## src/rtl/i2s_sample_serializer_pkg.sv

```systemverilog
// Shared definitions for the I2S sample serializer: default widths, FSM state type, counter sizing helper.
// Latency: n/a (package).
// Backpressure: n/a (package).
package i2s_sample_serializer_pkg;

  localparam int SAMPLE_W_DEF   = 16;
  localparam int FRAME_BITS_DEF = 2 * SAMPLE_W_DEF;

  typedef enum logic {
    IDLE = 1'b0,
    RUN  = 1'b1
  } state_t;

  // Width of a counter spanning 0..n-1, never narrower than one bit.
  function automatic int cnt_width(input int n);
    return (n > 1) ? $clog2(n) : 1;
  endfunction

endpackage

```

## src/rtl/i2s_sample_serializer_if.sv

```systemverilog
// Sample capture bus: a data word qualified by a one-cycle write strobe.
// Latency: n/a (wires only).
// Backpressure: none; the consumer must accept every strobe.
interface i2s_sample_serializer_if
  import i2s_sample_serializer_pkg::*;
#(
  parameter int W = SAMPLE_W_DEF
);

  logic [W-1:0] sample_in;
  logic         wr;

  modport master (output sample_in, output wr);
  modport slave  (input  sample_in, input  wr);

endinterface

```

## src/rtl/i2s_sample_serializer_bclk_divider.sv

```systemverilog
// Bit-clock divider: toggles bclk every BCLK_DIV system clocks and flags each falling edge.
// Latency: first bclk rise BCLK_DIV clocks after clear drops; fall_tick is combinational in the cycle before the fall.
// Backpressure: none; clear holds the counter and bclk at zero.
module i2s_sample_serializer_bclk_divider
  import i2s_sample_serializer_pkg::*;
#(
  parameter int BCLK_DIV = 4
) (
  input  logic clock,
  input  logic reset,
  input  logic clear,
  output logic bclk,
  output logic fall_tick
);

  localparam int DW = cnt_width(BCLK_DIV);

  logic [DW-1:0] div_cnt;
  logic          term;

  assign term      = (div_cnt == DW'(BCLK_DIV - 1));
  assign fall_tick = !reset && !clear && term && bclk;

  // Half-period counter; bclk flips on terminal count.
  always_ff @(posedge clock) begin
    if (reset || clear) begin
      div_cnt <= '0;
      bclk    <= 1'b0;
    end else if (term) begin
      div_cnt <= '0;
      bclk    <= ~bclk;
    end else begin
      div_cnt <= div_cnt + 1'b1;
    end
  end

endmodule

```

## src/rtl/i2s_sample_serializer.sv

```systemverilog
// Captures strobed samples and streams the latest one as mono I2S (same word on L and R); optional OFFSET_BINARY_EN flips the MSB at load.
// Latency: a written sample reaches sdata (MSB) within 1 frame + 1 bclk; frame_strobe marks the load cycle itself.
// Backpressure: none; a second write before the next load overwrites the first and sets sticky overrun.
module i2s_sample_serializer
  import i2s_sample_serializer_pkg::*;
#(
  parameter int SAMPLE_W = SAMPLE_W_DEF,
  parameter int BCLK_DIV = 4
) (
  input  logic                    clock,
  input  logic                    reset,
  input  logic                    enable,
  i2s_sample_serializer_if.slave  smp,
  output logic                    bclk,
  output logic                    lrclk,
  output logic                    sdata,
  output logic                    frame_strobe,
  output logic                    overrun
);

  localparam int FRAME_BITS = 2 * SAMPLE_W;
  localparam int BW         = cnt_width(FRAME_BITS);

  state_t                state;
  logic [SAMPLE_W-1:0]   hold;
  logic                  pending;
  logic [BW-1:0]         bit_cnt;
  logic [BW-1:0]         bit_cnt_nxt;
  logic [FRAME_BITS-1:0] shifter;
  logic [FRAME_BITS-1:0] shifter_nxt;
  logic [SAMPLE_W-1:0]   s_raw;
  logic [SAMPLE_W-1:0]   s_conv;
  logic                  run;
  logic                  fall_tick;
  logic                  load_now;
  logic                  leaving_run;

  assign run         = (state == RUN) && enable;
  assign leaving_run = (state == RUN) && !enable;

  i2s_sample_serializer_bclk_divider #(
    .BCLK_DIV (BCLK_DIV)
  ) u_div (
    .clock     (clock),
    .reset     (reset),
    .clear     (!run),
    .bclk      (bclk),
    .fall_tick (fall_tick)
  );

  // The word is loaded on the fall that moves bit_cnt 0 -> 1, giving the I2S one-bit delay.
  assign load_now     = fall_tick && (bit_cnt == '0);
  assign frame_strobe = load_now;

  // Slot counter advance, load source selection and next shifter contents.
  always_comb begin
    bit_cnt_nxt = (bit_cnt == BW'(FRAME_BITS - 1)) ? '0 : bit_cnt + 1'b1;
    s_raw       = smp.wr ? smp.sample_in : hold;
`ifdef OFFSET_BINARY_EN
    s_conv      = {~s_raw[SAMPLE_W-1], s_raw[SAMPLE_W-2:0]};
`else
    s_conv      = s_raw;
`endif
    shifter_nxt = load_now ? {s_conv, s_conv} : {shifter[FRAME_BITS-2:0], 1'b0};
  end

  // Sample capture, pending flag and sticky overrun; independent of the stream state.
  always_ff @(posedge clock) begin
    if (reset) begin
      hold    <= '0;
      pending <= 1'b0;
      overrun <= 1'b0;
    end else begin
      if (smp.wr) begin
        hold <= smp.sample_in;
      end
      if (load_now) begin
        pending <= 1'b0;
      end else if (smp.wr) begin
        pending <= 1'b1;
      end
      if (leaving_run) begin
        overrun <= 1'b0;
      end else if (smp.wr && pending && !load_now) begin
        overrun <= 1'b1;
      end
    end
  end

  // Stream FSM with slot counter, word select and serial data, all registered.
  always_ff @(posedge clock) begin
    if (reset) begin
      state   <= IDLE;
      bit_cnt <= '0;
      lrclk   <= 1'b0;
      sdata   <= 1'b0;
      shifter <= '0;
    end else begin
      case (state)
        IDLE: begin
          bit_cnt <= '0;
          lrclk   <= 1'b0;
          sdata   <= 1'b0;
          shifter <= '0;
          if (enable) begin
            state <= RUN;
          end
        end
        RUN: begin
          if (!enable) begin
            state   <= IDLE;
            bit_cnt <= '0;
            lrclk   <= 1'b0;
            sdata   <= 1'b0;
            shifter <= '0;
          end else if (fall_tick) begin
            bit_cnt <= bit_cnt_nxt;
            lrclk   <= (bit_cnt_nxt >= BW'(SAMPLE_W));
            shifter <= shifter_nxt;
            sdata   <= shifter_nxt[FRAME_BITS-1];
          end
        end
        default: begin
          state <= IDLE;
        end
      endcase
    end
  end

endmodule

```

## src/flat_wrapper.sv

```systemverilog
// flat-port wrapper written by rule: the top's interface ports become plain ports
module i2s_sample_serializer_flat import i2s_sample_serializer_pkg::*;
#(
  parameter int SAMPLE_W = SAMPLE_W_DEF,
  parameter int BCLK_DIV = 4
)
  (clock, reset, enable, bclk, lrclk, sdata, frame_strobe, overrun, smp_sample_in, smp_wr);
  i2s_sample_serializer_if #(.W(16)) smp_i ();
  input  logic clock;
  input  logic reset;
  input  logic enable;
  output logic bclk;
  output logic lrclk;
  output logic sdata;
  output logic frame_strobe;
  output logic overrun;
  input wire logic [$bits(smp_i.sample_in)-1:0] smp_sample_in;
  input wire logic [$bits(smp_i.wr)-1:0] smp_wr;
  assign smp_i.sample_in = smp_sample_in;
  assign smp_i.wr = smp_wr;
  i2s_sample_serializer #(.SAMPLE_W(SAMPLE_W), .BCLK_DIV(BCLK_DIV)) u_core (.clock(clock), .reset(reset), .enable(enable), .smp(smp_i), .bclk(bclk), .lrclk(lrclk), .sdata(sdata), .frame_strobe(frame_strobe), .overrun(overrun));
endmodule
```

## config.mk

```make
export PLATFORM = ihp-sg13g2
export DESIGN_NAME = i2s_sample_serializer_flat
export DESIGN_NICKNAME = d
export VERILOG_FILES = /design/src/rtl/i2s_sample_serializer_pkg.sv /design/src/rtl/i2s_sample_serializer_if.sv /design/src/rtl/i2s_sample_serializer_bclk_divider.sv /design/src/rtl/i2s_sample_serializer.sv /design/src/flat_wrapper.sv
export SDC_FILE = /design/constraint.sdc
export NUM_CORES = 1
export LEC_CHECK = 0
export BUFFER_PORTS_ARGS = -buffer_cell sg13g2_buf_2
export CAP_MARGIN = 25
export CORE_UTILIZATION = 50
export DETAILED_ROUTE_END_ITERATION = 10
export PLACE_DENSITY_LB_ADDON = 0.15
export SETUP_SLACK_MARGIN = 0.3
export SLEW_MARGIN = 10
export SYNTH_ARGS = -nofsm -noshare
export SYNTH_HDL_FRONTEND = slang
export SYNTH_SLANG_ARGS = --single-unit
```

## constraint.sdc

```tcl
create_clock -name clock -period 2.6 [get_ports clock]
set_input_delay 0.26 -clock clock [delete_from_list [all_inputs] [get_ports clock]]
set_output_delay 0.26 -clock clock [all_outputs]
set_load 0.02 [all_outputs]
```

Yosys cells after proc, flatten, opt, wreduce, memory -nomap -nowiden:

Cells that the tools add are included.

* add/subtract/negate cells: 2
* multipliers: 0
* div/mod/pow operators: 0
* $lt $le $gt $ge: 1
* equality and inequality tests: 3
* shift operators: 0
* multiplexer cells: 16
* bitwise logic cells: 2
* reduce and logical (&&, ||, !) cells: 17

Operators by type and width (count)
* 2-to-1 mux 31 bit: 2
* case mux 31 bit (2 select lines): 1
* 2-to-1 mux 32 bit: 1
* 2-to-1 mux 16 bit: 1
* 2-to-1 mux 5 bit: 3
* case mux 5 bit (2 select lines): 1
* logical AND 1 bit: 8
* OR reduction 2 bit: 3
* adder 5 x 1 -> 5 bit (second input constant): 1
* == test 5 bit (second input constant): 1
* greater-or-equal comparator 5 bit (second input constant): 1
* zero test 5 bit: 1
* 2-to-1 mux 1 bit: 5
* zero test 1 bit: 4
* case mux 1 bit (2 select lines): 2
* != test 3 bit (second input constant): 1
* adder 2 x 1 -> 2 bit (second input constant): 1
* == test 2 bit (second input constant): 1
* inverter 1 bit: 2
* logical OR 1 bit: 1

* bits in registers: 60
* latch bits: 0
* bits in writable memories: 0
* bits in read-only memories: 0
* input port bits: 20
* output and inout bits: 5
* logic and storage cells: 51
* memories: 0

Depth between registers and ports, before layout:

Gate-level depths: netlist of the first run.

* depth after elaboration: 9
* gate-level depth with buffers: 7

Cells and area by module:

From an unflattened synthesis of the first run, not the netlist that was laid out.

* cell total of the unflattened synthesis: 258
* area total of the unflattened synthesis: 4851.6 sq um

Modules (own cells, without submodules)
* i2s_sample_serializer: instances 1, cells each 246, area each 4604.9 sq um, seq. area each 2743.4 sq um
* i2s_sample_serializer_bclk_divider: instances 1, cells each 12, area each 246.8 sq um, seq. area each 147.0 sq um

Worst setup path after synthesis of the first run:

No wires, ideal clock.

* kind: input -> register
* start point: in reset
* end point: reg u_core.shifter[10]
* arrival time: 1001 ps
* required time: 2472 ps
* setup slack: 1471 ps
* stages: 7
* buffers on the path: 4
* cell sequence: buf_2 nand3b_1 or2_1 buf_1 buf_2 buf_4 o21ai_1

* longest elaborated chain between the ends: 9
* elaborated cells between the ends (all ways): 10
* those cells by class: eq/ne: 1; mux: 4; reduce/logical: 5

RTL lines
* from (decl): RTL line flat_wrapper.sv:10 `input logic reset;`
* zero test 1 bit: RTL line i2s_sample_serializer_bclk_divider.sv:22 `assign fall_tick = !reset && !clear && term && bclk;`
* logical AND 1 bit (3 in series): RTL line i2s_sample_serializer_bclk_divider.sv:22
* logical AND 1 bit: RTL line i2s_sample_serializer.sv:52 `assign load_now = fall_tick && (bit_cnt == '0);`
* 2-to-1 mux 32 bit: RTL line i2s_sample_serializer.sv:64 `shifter_nxt = load_now ? {s_conv, s_conv} : {shifter[FRAME_BITS-2:0], 1'b0};`
* 2-to-1 mux 31 bit: RTL line i2s_sample_serializer.sv:116 `end else if (fall_tick) begin`
* 2-to-1 mux 31 bit: RTL line i2s_sample_serializer.sv:110 `if (!enable) begin`
* case mux 31 bit (2 select lines): RTL line i2s_sample_serializer.sv:99 `case (state)`
* to (signal assigned): RTL line i2s_sample_serializer.sv:119 `shifter <= shifter_nxt;`
* to (decl): RTL line i2s_sample_serializer.sv:29 `logic [FRAME_BITS-1:0] shifter;`

Several ways; a longest one is shown, not always the timed one. The select of a mux whose other input is x is not followed.
A chain may end at the register's enable or synchronous reset.

Final worst setup path of the first run:

* start point: reg u_core.u_div.div_cnt[0]
* end point: out frame_strobe

* longest elaborated chain between the ends: 4

RTL lines
* from (decl): RTL line i2s_sample_serializer_bclk_divider.sv:18 `logic [DW-1:0] div_cnt;`
* from (signal assigned): RTL line i2s_sample_serializer_bclk_divider.sv:33 `div_cnt <= div_cnt + 1'b1;`
* == test 2 bit: RTL line i2s_sample_serializer_bclk_divider.sv:21 `assign term = (div_cnt == DW'(BCLK_DIV - 1));`
* logical AND 1 bit (2 in series): RTL line i2s_sample_serializer_bclk_divider.sv:22
* logical AND 1 bit: RTL line i2s_sample_serializer.sv:52
* to (decl): RTL line flat_wrapper.sv:15 `output logic frame_strobe;`

No other way between the ends.

==> out/qor.tcl, run 1 <==
set qor(worst_hold_slack_ns) 0.1089
set qor(timing.critical_path.depth) 3
set qor(number_of_diodes_added_for_antenna_fixing) 0
set qor(cts.hold.buffers_added) 0
set qor(clock_tree.buffer_depth) 2
set qor(tritoncts) {built}
set qor(cts_inserted_buffers) 17
set qor(detailedPlacementHpwl_um) 6321
set qor(finish.net_count) 427
set qor(routed_via_density) 5.451
set qor(die_area_sq_mm) 0.01903
set qor(cell_type_with_the_highest_aggregate_area_in_the_netlist) {sg13g2_dfrbpq_1}
set qor(grt_use_total_pct) 6.367
set qor(irDropWorstVdd_mv) 2.345
set qor(synth_cell_type_count) 28
set qor(metal3_wirelength_um) 3885
set qor(post-route-period-util_pct) 60.53
set qor(critical_path.n_buffers_inverters) 1
set qor(worst_ep_arrival_time_ns) 1.31
set qor(gp_routability_congestion) 0.4844
set qor(finalHoldViolCount) 0
set qor(grt_start_max_net_pins) 17
set qor(post_cts.resized_instances) 0
set qor(placementRows) 26
set qor(synth_top_cell_area_share_pct) 54.56
set qor(crit_path_top_delay_cell) {sg13g2_nor4_2}
set qor(synthTopCellsByArea) {sg13g2_dfrbpq_1 55%, sg13g2_mux2_1 6.2%, sg13g2_a21oi_1 5.8%}
set qor(initial_utilization_pct) 52.73
set qor(postSynth.topFlopCell) {sg13g2_dfrbpq_1}
set qor(route.detailed.wl_per_inst_um) 19.66
set qor(use_metal3_pct) 11.15
set qor(startpoint_type) {flip-flop}
set qor(grt_setup_unrepaired) {no}
set qor(drive_above_1_share_pct) 10.49
set qor(power_frac_comb_pct) 4.2
set qor(wl_metal4_um) 132
set qor(wl_metal2_um) 4024
set qor(grtUsagemetal2_pct) 14.68
set qor(areaGrowthSynthToFinish_pct) 20.07
set qor(worstSetupEndpointType) {primary output}
set qor(worst_slew_pin_slew_ns) 0.2831
set qor(drtIter0Drc) 103
set qor(synth_seq_area_share_pct) 54.56
set qor(globalRouteOverflowTotal) 0
set qor(power.switching_fraction_pct) 14.74
set qor(drv.max_cap_violation_count) 0
set qor(switchingPower_uw) 303.2
set qor(slew_headroom_pct) 88.71
set qor(worst_r2r_src) {u_core.u_div.div_cnt[0]$_SDFF_PP0_}
set qor(dr_total_vias) 2235
set qor(syn-instance-count) 302
set qor(cp_cell_sequence) {nand3_1 -> nor4_2 -> buf_2}
set qor(fanout_violations) 1
set qor(cts_num_sinks) 59
set qor(cellLeakagePower_nw) 264.0
set qor(fmax_mhz) 635.4
set qor(drcViolationCount) 0
set qor(ant_nets) 0
set qor(clockRootBuffer) {sg13g2_buf_4}
set qor(globalRoutemetal4Util_pct) 0.02427
set qor(internal_power_mw) 1.753
set qor(setup.worst_path.class) {reg -> out}
set qor(critPathLaunch) {u_core.u_div.div_cnt[0]$_SDFF_PP0_}
set qor(worstHoldPathCells) 3
set qor(clock_power_share_pct) 35.0
set qor(first_global_vias) 2445
set qor(timing.final.max_slew_violations) 0
set qor(power.density_cell_area_mw_per_mm2) 323.3
set qor(synth.ff_latch_count) 59
set qor(cts.htree.levels) 4
set qor(design.portCount) 25
set qor(critical-path-top-delay-family) {simple AND/OR/NAND/NOR gates}
set qor(share_seq_of_total_power_pct) 60.8
set qor(finalWorstPathRequiredPeriod_ns) 1.574
set qor(hold_path_startpoint) {enable}
set qor(clock_slew_at_the_register_clock_pins_of_the_worst_setup_and_hold_paths_ns) 0.03
set qor(syn_area_sq_mm) 0.005298
set qor(clk-insertion-delay-late_ns) 0.33
set qor(die_x_um) 137.9
set qor(wire_length_of_the_first_global_routing_pass_um) 13680
set qor(grt_most_used_layer) {Metal2}
set qor(postSynthAreaPerCell_sq_um) 17.54
set qor(die_h_um) 137.9
set qor(number_of_antenna_violations_at_the_first_check_in_global_routing) 0
set qor(worst-endpoint-required_ns) 2.34
set qor(port_buffers) 24
set qor(detailedRoute.firstPassIterationCount) 4
set qor(fin_skew_ns) 0.002168
set qor(critical_path.max_fanout) 6
set qor(setup_tns_ns) 0
set qor(worst-r2r-cell-count) 6
set qor(ys.warnings.count) 1
set qor(run_status) {finished with violations}
set qor(tapcell.inserted) 0
set qor(core_area_sq_mm) 0.01005
set qor(setup_viol) 0
set qor(cp_slowest_stage_delay_ns) 0.31
set qor(holdCritPathClass) {in -> reg}
set qor(routed_wl_um) 8059
set qor(failed_checks) {max-fanout violations}
set qor(post-cts-setup-buffers) 0
area by class of cell:
type	count	area, sq um
Fill cell	503	3687
Sequential cell	59	2890
Multi-Input combinational cell	213	2177
Tie cell	59	428.2
Timing Repair Buffer	51	413.7
Clock buffer	17	391.9
Inverter	6	32.66
Clock inverter	5	27.22
through the flow:
stage | power (mW) | setup slack, ns | utilization, % | cells | area [sq um]
floorplan | 1.322 | 1.471 | - | 360 | 5719
global placement | 1.345 | 1.109 | 59.14 | 388 | 5942
detailed placement | 1.347 | 1.023 | 59.14 | 388 | 5942
CTS | 2.072 | 1.006 | 63.31 | 410 | 6361
global route | 2.127 | 0.8966 | 63.31 | 410 | 6361
finish | 2.057 | 1.026 | 63.31 | 410 | 6361
worst paths after layout:
path	end	slack (ns)
worst max-delay path	frame_strobe	1.03
worst min-delay path	u_core.state$_SDFF_PP0_	0.11
worst max register to register	u_core.shifter[7]$_SDFFE_PP0P_	1.15
worst min register to register	u_core.shifter[30]$_SDFFE_PP0P_	0.29
logic make-up (layout without fill, tap and decap cells):
family	Yosys count	count (layout)	synth area share (%)
AND/OR/NAND/NOR	123	123	21.99
flip-flops	59	59	54.56
multiplexers	18	18	6.164
XOR/XNOR	4	4	1.096
other	1	59	0.1370
AO/OA/AOI/OAI	68	68	11.85
buffers and inverters	29	79	4.212
cells in the final DEF (no fill, tap or decap), types with 16 or more instances in the layout:
cell	synthesis	final
sg13g2_dfrbpq_1	59	59
sg13g2_a21oi_1	34	34
sg13g2_o21ai_1	31	31
sg13g2_nor2b_1	29	29
sg13g2_buf_1	16	27
sg13g2_buf_2	5	24
sg13g2_tiehi	1	59
sg13g2_buf_8	0	16
sg13g2_and2_1	17	17
sg13g2_mux2_1	18	18
sg13g2_nand2_1	31	31
sequential cells by signal (all words and copies together), names as in the netlist:
signal,count
u_core.u_div.div_cnt,2
u_core.hold,16
u_core.state,1
u_core.shifter,31
u_core.overrun,1
u_core.bit_cnt,5
u_core.pending,1
u_core.sdata,1
u_core.u_div.bclk,1
layer usage:
layer,up-vias,part of all wire [%]
Metal1,1236,-
Metal2,967,50
Metal3,29,48
Metal4,3,1.6
Metal5,-,0.21
worst reg2reg max path: cells and delay by family (launching register included):
family / cells / stage delay (ns)
flip-flops: 1 / 0.22
AO/OA/AOI/OAI: 1 / 0.13
AND/OR/NAND/NOR: 2 / 0.46
buffers and inverters: 3 / 0.50
synth_stat cells, types with 3 or more instances:
library cell     count
sg13g2_nand2_1      31
sg13g2_and2_1       17
sg13g2_xnor2_1       3
sg13g2_buf_2         5
sg13g2_a21oi_1      34
sg13g2_o21ai_1      31
sg13g2_nor2b_1      29
sg13g2_nand3_1       3
sg13g2_and4_1       15
sg13g2_inv_1         6
sg13g2_buf_1        16
sg13g2_nor2_1       14
sg13g2_nor3_1        3
sg13g2_mux2_1       18
sg13g2_dfrbpq_1     59
power groups by stage:
stage / Clock (mW) / Combinational, mW / Sequential [mW]
finish: 0.721 / 0.0854 / 1.25
detailed placement: 0 / 0.0846 / 1.26
global route: 0.780 / 0.0966 / 1.25
global placement: 0 / 0.0834 / 1.26
CTS: 0.737 / 0.0850 / 1.25
floorplan: 0 / 0.0609 / 1.26
No activity file was read; power rests on OpenSTA's default activity.
==> run 2, diff against run 1 <==
--- a/config.mk
+++ b/config.mk
@@ -5,6 +5,7 @@
 export SDC_FILE = /design/constraint.sdc
 export NUM_CORES = 1
 export LEC_CHECK = 0
+export ABC_AREA = 1
 export BUFFER_PORTS_ARGS = -buffer_cell sg13g2_buf_2
 export CAP_MARGIN = 25
 export CORE_UTILIZATION = 50
==> constraint.sdc (replaced) <==
create_clock -name clock -period 1.3 [get_ports clock]
set_input_delay 0.13 -clock clock [delete_from_list [all_inputs] [get_ports clock]]
set_output_delay 0.13 -clock clock [all_outputs]
set_load 0.02 [all_outputs]
==> run 2 against run 1 <==
Net effect:
- the run still ends with max-fanout violations unresolved
- design area increased by 14%
- die area increased by 2.4%
- power increased by 110%
- critical path type unchanged
- worst setup slack got worse by 0.84 ns
- sequential power increased by 100%
- highest routed layer is now Metal4
- clock power increased by 120%
- global-route usage increased by 0.95 points
==> out/qor.tcl, run 2 <==
set qor(postSynth.topFlopCell) {sg13g2_dfrbpq_1}
set qor(use_metal3_pct) 11.62
set qor(detailedRoute.firstPassIterationCount) 4
set qor(synth_cell_type_count) 19
set qor(grtUsagemetal2_pct) 18.47
set qor(initial_utilization_pct) 51.46
set qor(finish.net_count) 531
set qor(detailedPlacementHpwl_um) 6859
set qor(grt_use_total_pct) 7.317
set qor(worst_slew_pin_slew_ns) 0.2043
set qor(num-fill-cells) 556
set qor(ys.warnings.count) 1
set qor(cts_num_sinks) 59
set qor(number_of_antenna_violations_at_the_first_check_in_global_routing) 0
set qor(postSynthAreaPerCell_sq_um) 14.78
set qor(worst_ep_arrival_time_ns) 0.99
set qor(globalRoutemetal4Util_pct) 0
set qor(syn_area_sq_mm) 0.005470
set qor(setup_viol) 0
set qor(routed_wl_um) 9804
set qor(largest_reg_flops) 31
set qor(drv.max_cap_violation_count) 0
set qor(synthTopCellsByArea) {sg13g2_dfrbpq_1 53%, sg13g2_nand2_1 9.7%, sg13g2_nand3_1 9.3%}
set qor(run_status) {finished with violations}
set qor(synth_top_cell_area_share_pct) 52.84
set qor(gp_routability_congestion) 0.4481
set qor(setup_tns_ns) 0
set qor(setup_slack_ns) 0.1821
set qor(place_worst_setup_slack_ns) 0.07257
set qor(tapcell.inserted) 0
set qor(drcViolationCount) 0
set qor(first_global_vias) 2661
set qor(post-route-period-util_pct) 85.99
set qor(layout.cells.most_common_list) {66 x sg13g2_nand2_1, 59 x sg13g2_tiehi, 56 x sg13g2_nand3_1, 51 x sg13g2_dfrbpq_1, 44 x sg13g2_buf_1}
set qor(cp_slowest_stage_delay_ns) 0.20
set qor(routed_via_density) 5.027
set qor(power.density_cell_area_mw_per_mm2) 584.0
set qor(grt_setup_unrepaired) {yes}
set qor(die_area_sq_mm) 0.01949
set qor(clk-insertion-delay-late_ns) 0.33
set qor(synth_seq_area_share_pct) 52.84
set qor(clockRootBuffer) {sg13g2_buf_4}
set qor(fin_skew_ns) 0.004277
set qor(wire_length_of_the_first_global_routing_pass_um) 15780
set qor(fmax_mhz) 894.5
set qor(design.portCount) 25
set qor(cellLeakagePower_nw) 254.3
set qor(cts_inserted_buffers) 17
set qor(startpoint_type) {flip-flop}
set qor(syn-instance-count) 370
set qor(drtIter0Drc) 113
set qor(clock_slew_at_the_register_clock_pins_of_the_worst_setup_and_hold_paths_ns) 0.03
set qor(timing.final.max_slew_violations) 0
set qor(tritoncts) {built}
set qor(crit_path_frequent_cell) {sg13g2_nor2_2}
set qor(fanout_violations) 1
set qor(globalRouteOverflowTotal) 0
set qor(worst-endpoint-required_ns) 1.17
set qor(finalWorstPathRequiredPeriod_ns) 1.118
set qor(reg_top3) {u_core.shifter: 31 flops, u_core.hold: 16 flops, u_core.bit_cnt: 5 flops}
set qor(core_area_sq_mm) 0.01063
set qor(crit_path_top_delay_cell) {sg13g2_dfrbpq_2}
set qor(cp_cell_sequence) {nor2_2 -> inv_1 -> nor2_2 -> nand2_2 -> inv_2 -> buf_8}
set qor(port_buffers) 24
set qor(failed_checks) {max-fanout violations}
set qor(yosys-top-cells-count) {73 x sg13g2_nand2_1, 59 x sg13g2_dfrbpq_1, 56 x sg13g2_nand3_1, 49 x sg13g2_nor2_1, 31 x sg13g2_nor2b_1}
set qor(setup.worst_path.class) {reg -> out}
set qor(layout_commonest_cell) {sg13g2_nand2_1}
set qor(areaGrowthSynthToFinish_pct) 32.54
set qor(die_x_um) 139.6
set qor(number_of_diodes_added_for_antenna_fixing) 0
set qor(die_h_um) 139.6
set qor(grt_most_used_layer) {Metal2}
set qor(dr_total_vias) 2634
set qor(most_numerous_cell_in_the_yosys_netlist) {sg13g2_nand2_1}
set qor(route.detailed.wl_per_inst_um) 18.71
set qor(critical_path.max_fanout) 5
set qor(irDropWorstVdd_mv) 7.261
set qor(ant_nets) 0
set qor(holdCritPathClass) {in -> reg}
set qor(placementRows) 27
set qor(finalHoldViolCount) 0
set qor(cts.htree.levels) 4
set qor(clock_tree.buffer_depth) 2
set qor(drive_above_1_share_pct) 20.80
set qor(max_flop_register) {u_core.shifter}
set qor(synth.ff_latch_count) 59
set qor(worstSetupEndpointType) {primary output}
set qor(grt_start_max_net_pins) 17
set qor(cell_type_with_the_highest_aggregate_area_in_the_netlist) {sg13g2_dfrbpq_1}
set qor(slew_headroom_pct) 91.85
-- run 2: changes by cell type in the layout (fill, tap and decap cells not counted), sizes merged, moves of 17 or more --
cell | previous run | this run
nor2 | 14 | 57
buf | 68 | 108
nand3 | 3 | 56
inv | 11 | 28
a21oi | 34 | 6
mux2 | 18 | 0
nand2 | 31 | 75
-- run 2: layer usage --
layer,vias up,wire [um]
Metal3,35,4278
Metal5,-,0
Metal1,1459,-
Metal2,1140,5320
Metal4,0,205
-- run 2: final timing paths --
| path | slack (ns) | start | depth (start not counted) | to |
|---|---|---|---|---|
| max | 0.18 | u_core.bit_cnt[0]$_SDFFE_PP0P_ | 6 | frame_strobe |
| min | 0.06 | smp_sample_in[12] | 3 | u_core.hold[12]$_SDFF_PP0_ |
| max reg2reg | 0.20 | u_core.state$_SDFF_PP0_ | 9 | u_core.shifter[29]$_SDFFE_PP0P_ |
| min reg2reg | 0.27 | u_core.u_div.div_cnt[0]$_SDFF_PP0_ | 1 | u_core.u_div.div_cnt[0]$_SDFF_PP0_ |
-- run 2: metrics by stage --
step	utilization [%]	std cells	total power, mW	cell area (sq um)	hold WS (ns)
after global routing	68.20	524	4.384	7250	0.05075
final	68.20	524	4.234	7250	0.05730
after global placement	57.72	462	2.657	6136	0.2798
after CTS	66.77	516	4.253	7098	0.04903
after detailed placement	57.72	462	2.660	6136	0.2887
after floorplan	-	428	2.617	5933	0.2201
-- run 2: cells by family after synthesis --
kind of cell	Yosys count	synth area share [%]
AO/OA/AOI/OAI	26	4.377
flip-flops	59	52.84
AND/OR/NAND/NOR	240	36.09
other	1	0.1327
buffers and inverters	44	6.567
-- run 2: where the power goes --
group          internal (mW)  switching (mW)
sequential              2.49         0.00611
combinational         0.0600          0.0957
clock                   1.02           0.554
-- run 2: critical path, delay by kind of cell (launching register included) --
family / cells / cell delay, ns
buf+inv: 3 / 0.18
flops: 1 / 0.20
simple gates: 3 / 0.28
-- run 2: layout make-up --
type | count | area [sq um] | area share, %
tie cells | 59 | 428.2 | 5.906
clock buffers | 27 | 464.5 | 6.406
clock inverters | 5 | 27.22 | 0.3754
multi-input cells | 266 | 2297 | 31.68
inverters | 23 | 147.0 | 2.027
flip-flops and latches | 59 | 2905 | 40.07
repair buffers | 85 | 981.6 | 13.54
-- run 2: what timing repair did --
item,CTS,global route
endpoints found under the setup margin,37,37
setup buffers,18,8
gates resized for setup,48,21
pin swaps,11,10
hold buffers,4,0
hold endpoints to repair,2,0
gates cloned,0,0
==> run 3, diff against run 2 <==
--- a/config.mk
+++ b/config.mk
@@ -5,7 +5,6 @@
 export SDC_FILE = /design/constraint.sdc
 export NUM_CORES = 1
 export LEC_CHECK = 0
-export ABC_AREA = 1
 export BUFFER_PORTS_ARGS = -buffer_cell sg13g2_buf_2
 export CAP_MARGIN = 25
 export CORE_UTILIZATION = 50
==> run 3 against run 2 <==
Net effect:
- the flow still finishes with violations (max-fanout violations)
- critical path depth is 3 lower
- design area is 3.2% lower
- utilization is 1.7 points higher
- count of clock-buffer cells in the layout is 1 lower
- power is 0.80% higher
- die area is 2.4% lower
- sequential power hardly changed
- largest cell class unchanged
==> out/qor.tcl, run 3 (same netlist as run 1, synthesis figures left out) <==
set qor(largest_reg_flops) 31
set qor(first_global_vias) 2608
set qor(routed_via_density) 5.346
set qor(placementRows) 26
set qor(cellLeakagePower_nw) 229.4
set qor(drive_above_1_share_pct) 20.18
set qor(wire_length_of_the_first_global_routing_pass_um) 15340
set qor(number_of_antenna_violations_at_the_first_check_in_global_routing) 0
set qor(holdCritPathClass) {in -> reg}
set qor(startpoint_type) {flip-flop}
set qor(setup.worst_path.class) {reg -> out}
set qor(areaGrowthSynthToFinish_pct) 32.50
set qor(worst_ep_arrival_time_ns) 1.08
set qor(gp_routability_congestion) 0.4745
set qor(wl_metal4_um) 113
set qor(finalWorstPathRequiredPeriod_ns) 1.208
set qor(fanout_violations) 1
set qor(tritoncts) {built}
set qor(setup_viol) 0
set qor(setup_tns_ns) 0
set qor(design.portCount) 25
set qor(globalRouteOverflowTotal) 0
set qor(grt_setup_unrepaired) {yes}
set qor(ant_nets) 0
set qor(slew_headroom_pct) 92.02
set qor(cp_slowest_stage_delay_ns) 0.21
set qor(dr_total_vias) 2438
set qor(grt_use_total_pct) 7.094
set qor(cts_num_sinks) 59
set qor(core_area_sq_mm) 0.01005
set qor(crit_path_top_delay_cell) {sg13g2_nor4_2}
set qor(layout.cells.most_common_list) {59 x sg13g2_tiehi, 51 x sg13g2_dfrbpq_1, 47 x sg13g2_buf_1, 35 x sg13g2_buf_2, 31 x sg13g2_o21ai_1}
set qor(post-route-period-util_pct) 92.96
set qor(die_h_um) 137.9
set qor(failed_checks) {max-fanout violations}
set qor(worst-endpoint-required_ns) 1.17
set qor(drv.max_cap_violation_count) 0
set qor(port_buffers) 24
set qor(number_of_diodes_added_for_antenna_fixing) 0
set qor(critical_path.max_fanout) 3
set qor(worst_slew_pin_slew_ns) 0.2000
set qor(critical-path-top-delay-family) {simple AND/OR/NAND/NOR gates}
set qor(finish.utilization_pct) 69.86
set qor(final_cell_area_sq_mm) 0.007020
set qor(die_x_um) 137.9
set qor(tapcell.inserted) 0
set qor(clockRootBuffer) {sg13g2_buf_4}
set qor(irDropWorstVdd_mv) 5.514
set qor(grt_start_max_net_pins) 17
set qor(metal3_wirelength_um) 4310
set qor(cts_inserted_buffers) 17
set qor(layout_commonest_cell) {sg13g2_tiehi}
set qor(max_flop_register) {u_core.shifter}
set qor(wl_metal2_um) 5039
set qor(die_area_sq_mm) 0.01903
set qor(cts.htree.levels) 4
set qor(detailedRoute.firstPassIterationCount) 4
set qor(cp_cell_sequence) {nand3b_1 -> nor4_2 -> buf_2}
set qor(initial_utilization_pct) 52.73
set qor(clock_tree.buffer_depth) 2
set qor(worstSetupEndpointType) {primary output}
set qor(clock_slew_at_the_register_clock_pins_of_the_worst_setup_and_hold_paths_ns) 0.03
set qor(placedInstanceArea_sq_mm) 0.006060
set qor(critical_path.n_buffers_inverters) 1
set qor(power.density_cell_area_mw_per_mm2) 608.0
set qor(route.detailed.wl_per_inst_um) 20.75
set qor(run_status) {finished with violations}
set qor(fin_skew_ns) 0.006844
set qor(clk-insertion-delay-late_ns) 0.33
set qor(timing.final.max_slew_violations) 0
set qor(finalHoldViolCount) 0
set qor(drtIter0Drc) 126
set qor(fmax_mhz) 827.5
set qor(worst_hold_slack_ns) 0.02623
set qor(reg_top3) {u_core.shifter: 31 flops, u_core.hold: 16 flops, u_core.bit_cnt: 5 flops}
set qor(routed_wl_um) 9463
set qor(detailedPlacementHpwl_um) 6551
set qor(finish.net_count) 464
set qor(drcViolationCount) 0
## run 3: area by class of cell
type                       instances  area, sq um
multi-input combinational        213         2253
tie                               59        428.2
timing repair buffer              88        914.5
clock inverter                     5        27.22
inverter                           6        34.47
clock buffer                      26        457.2
sequential                        59         2905
fill                             486         3028
## run 3: timing repair
action	in CTS	in global routing
setup buffers	18	6
setup endpoints to repair	35	42
hold buffers	2	0
hold endpoints to repair	3	0
resized for setup	34	17
pin swaps	18	11
## run 3: worst min-delay path, stage by stage
cell and delay (ns):
sg13g2_buf_2 0.07, sg13g2_inv_1 0.05, sg13g2_a221oi_1 0.07
## run 3: where the power goes
group / switching, mW / internal [mW] / total, mW
combinational: 0.106 / 0.0902 / 0.196
clock: 0.556 / 1.01 / 1.57
sequential: 0.00594 / 2.50 / 2.50
total: 0.668 / 3.60 / 4.27
## run 3: final timing paths
path                                                       from                              end  slack (ns)  cells after the start
worst max-delay path                    u_core.state$_SDFF_PP0_                     frame_strobe        0.09                      3
worst min-delay path                                     enable      u_core.overrun$_SDFFE_PP0P_        0.03                      3
worst max register to register          u_core.state$_SDFF_PP0_   u_core.bit_cnt[4]$_SDFFE_PP0P_        0.14                      7
worst min register to register  u_core.shifter[30]$_SDFFE_PP0P_  u_core.shifter[30]$_SDFFE_PP0P_        0.30                      2
## run 3: per-layer routing
layer / global-route usage [%] / share of wire [%]
Metal2: 17.40 / 53
Metal3: 11.66 / 46
Metal4: 0 / 1.2
Metal5: 0 / 0
## run 3: through the flow
stage | instances | setup WS (ns) | total power, mW
2_1_floorplan | 360 | 0.2858 | 2.646
3_3_place_gp | 399 | 0.1400 | 2.699
3_5_place_dp | 399 | 0.1089 | 2.700
4_1_cts | 450 | 0.1729 | 4.274
5_1_grt | 456 | 0.01187 | 4.401
6_report | 456 | 0.09158 | 4.268
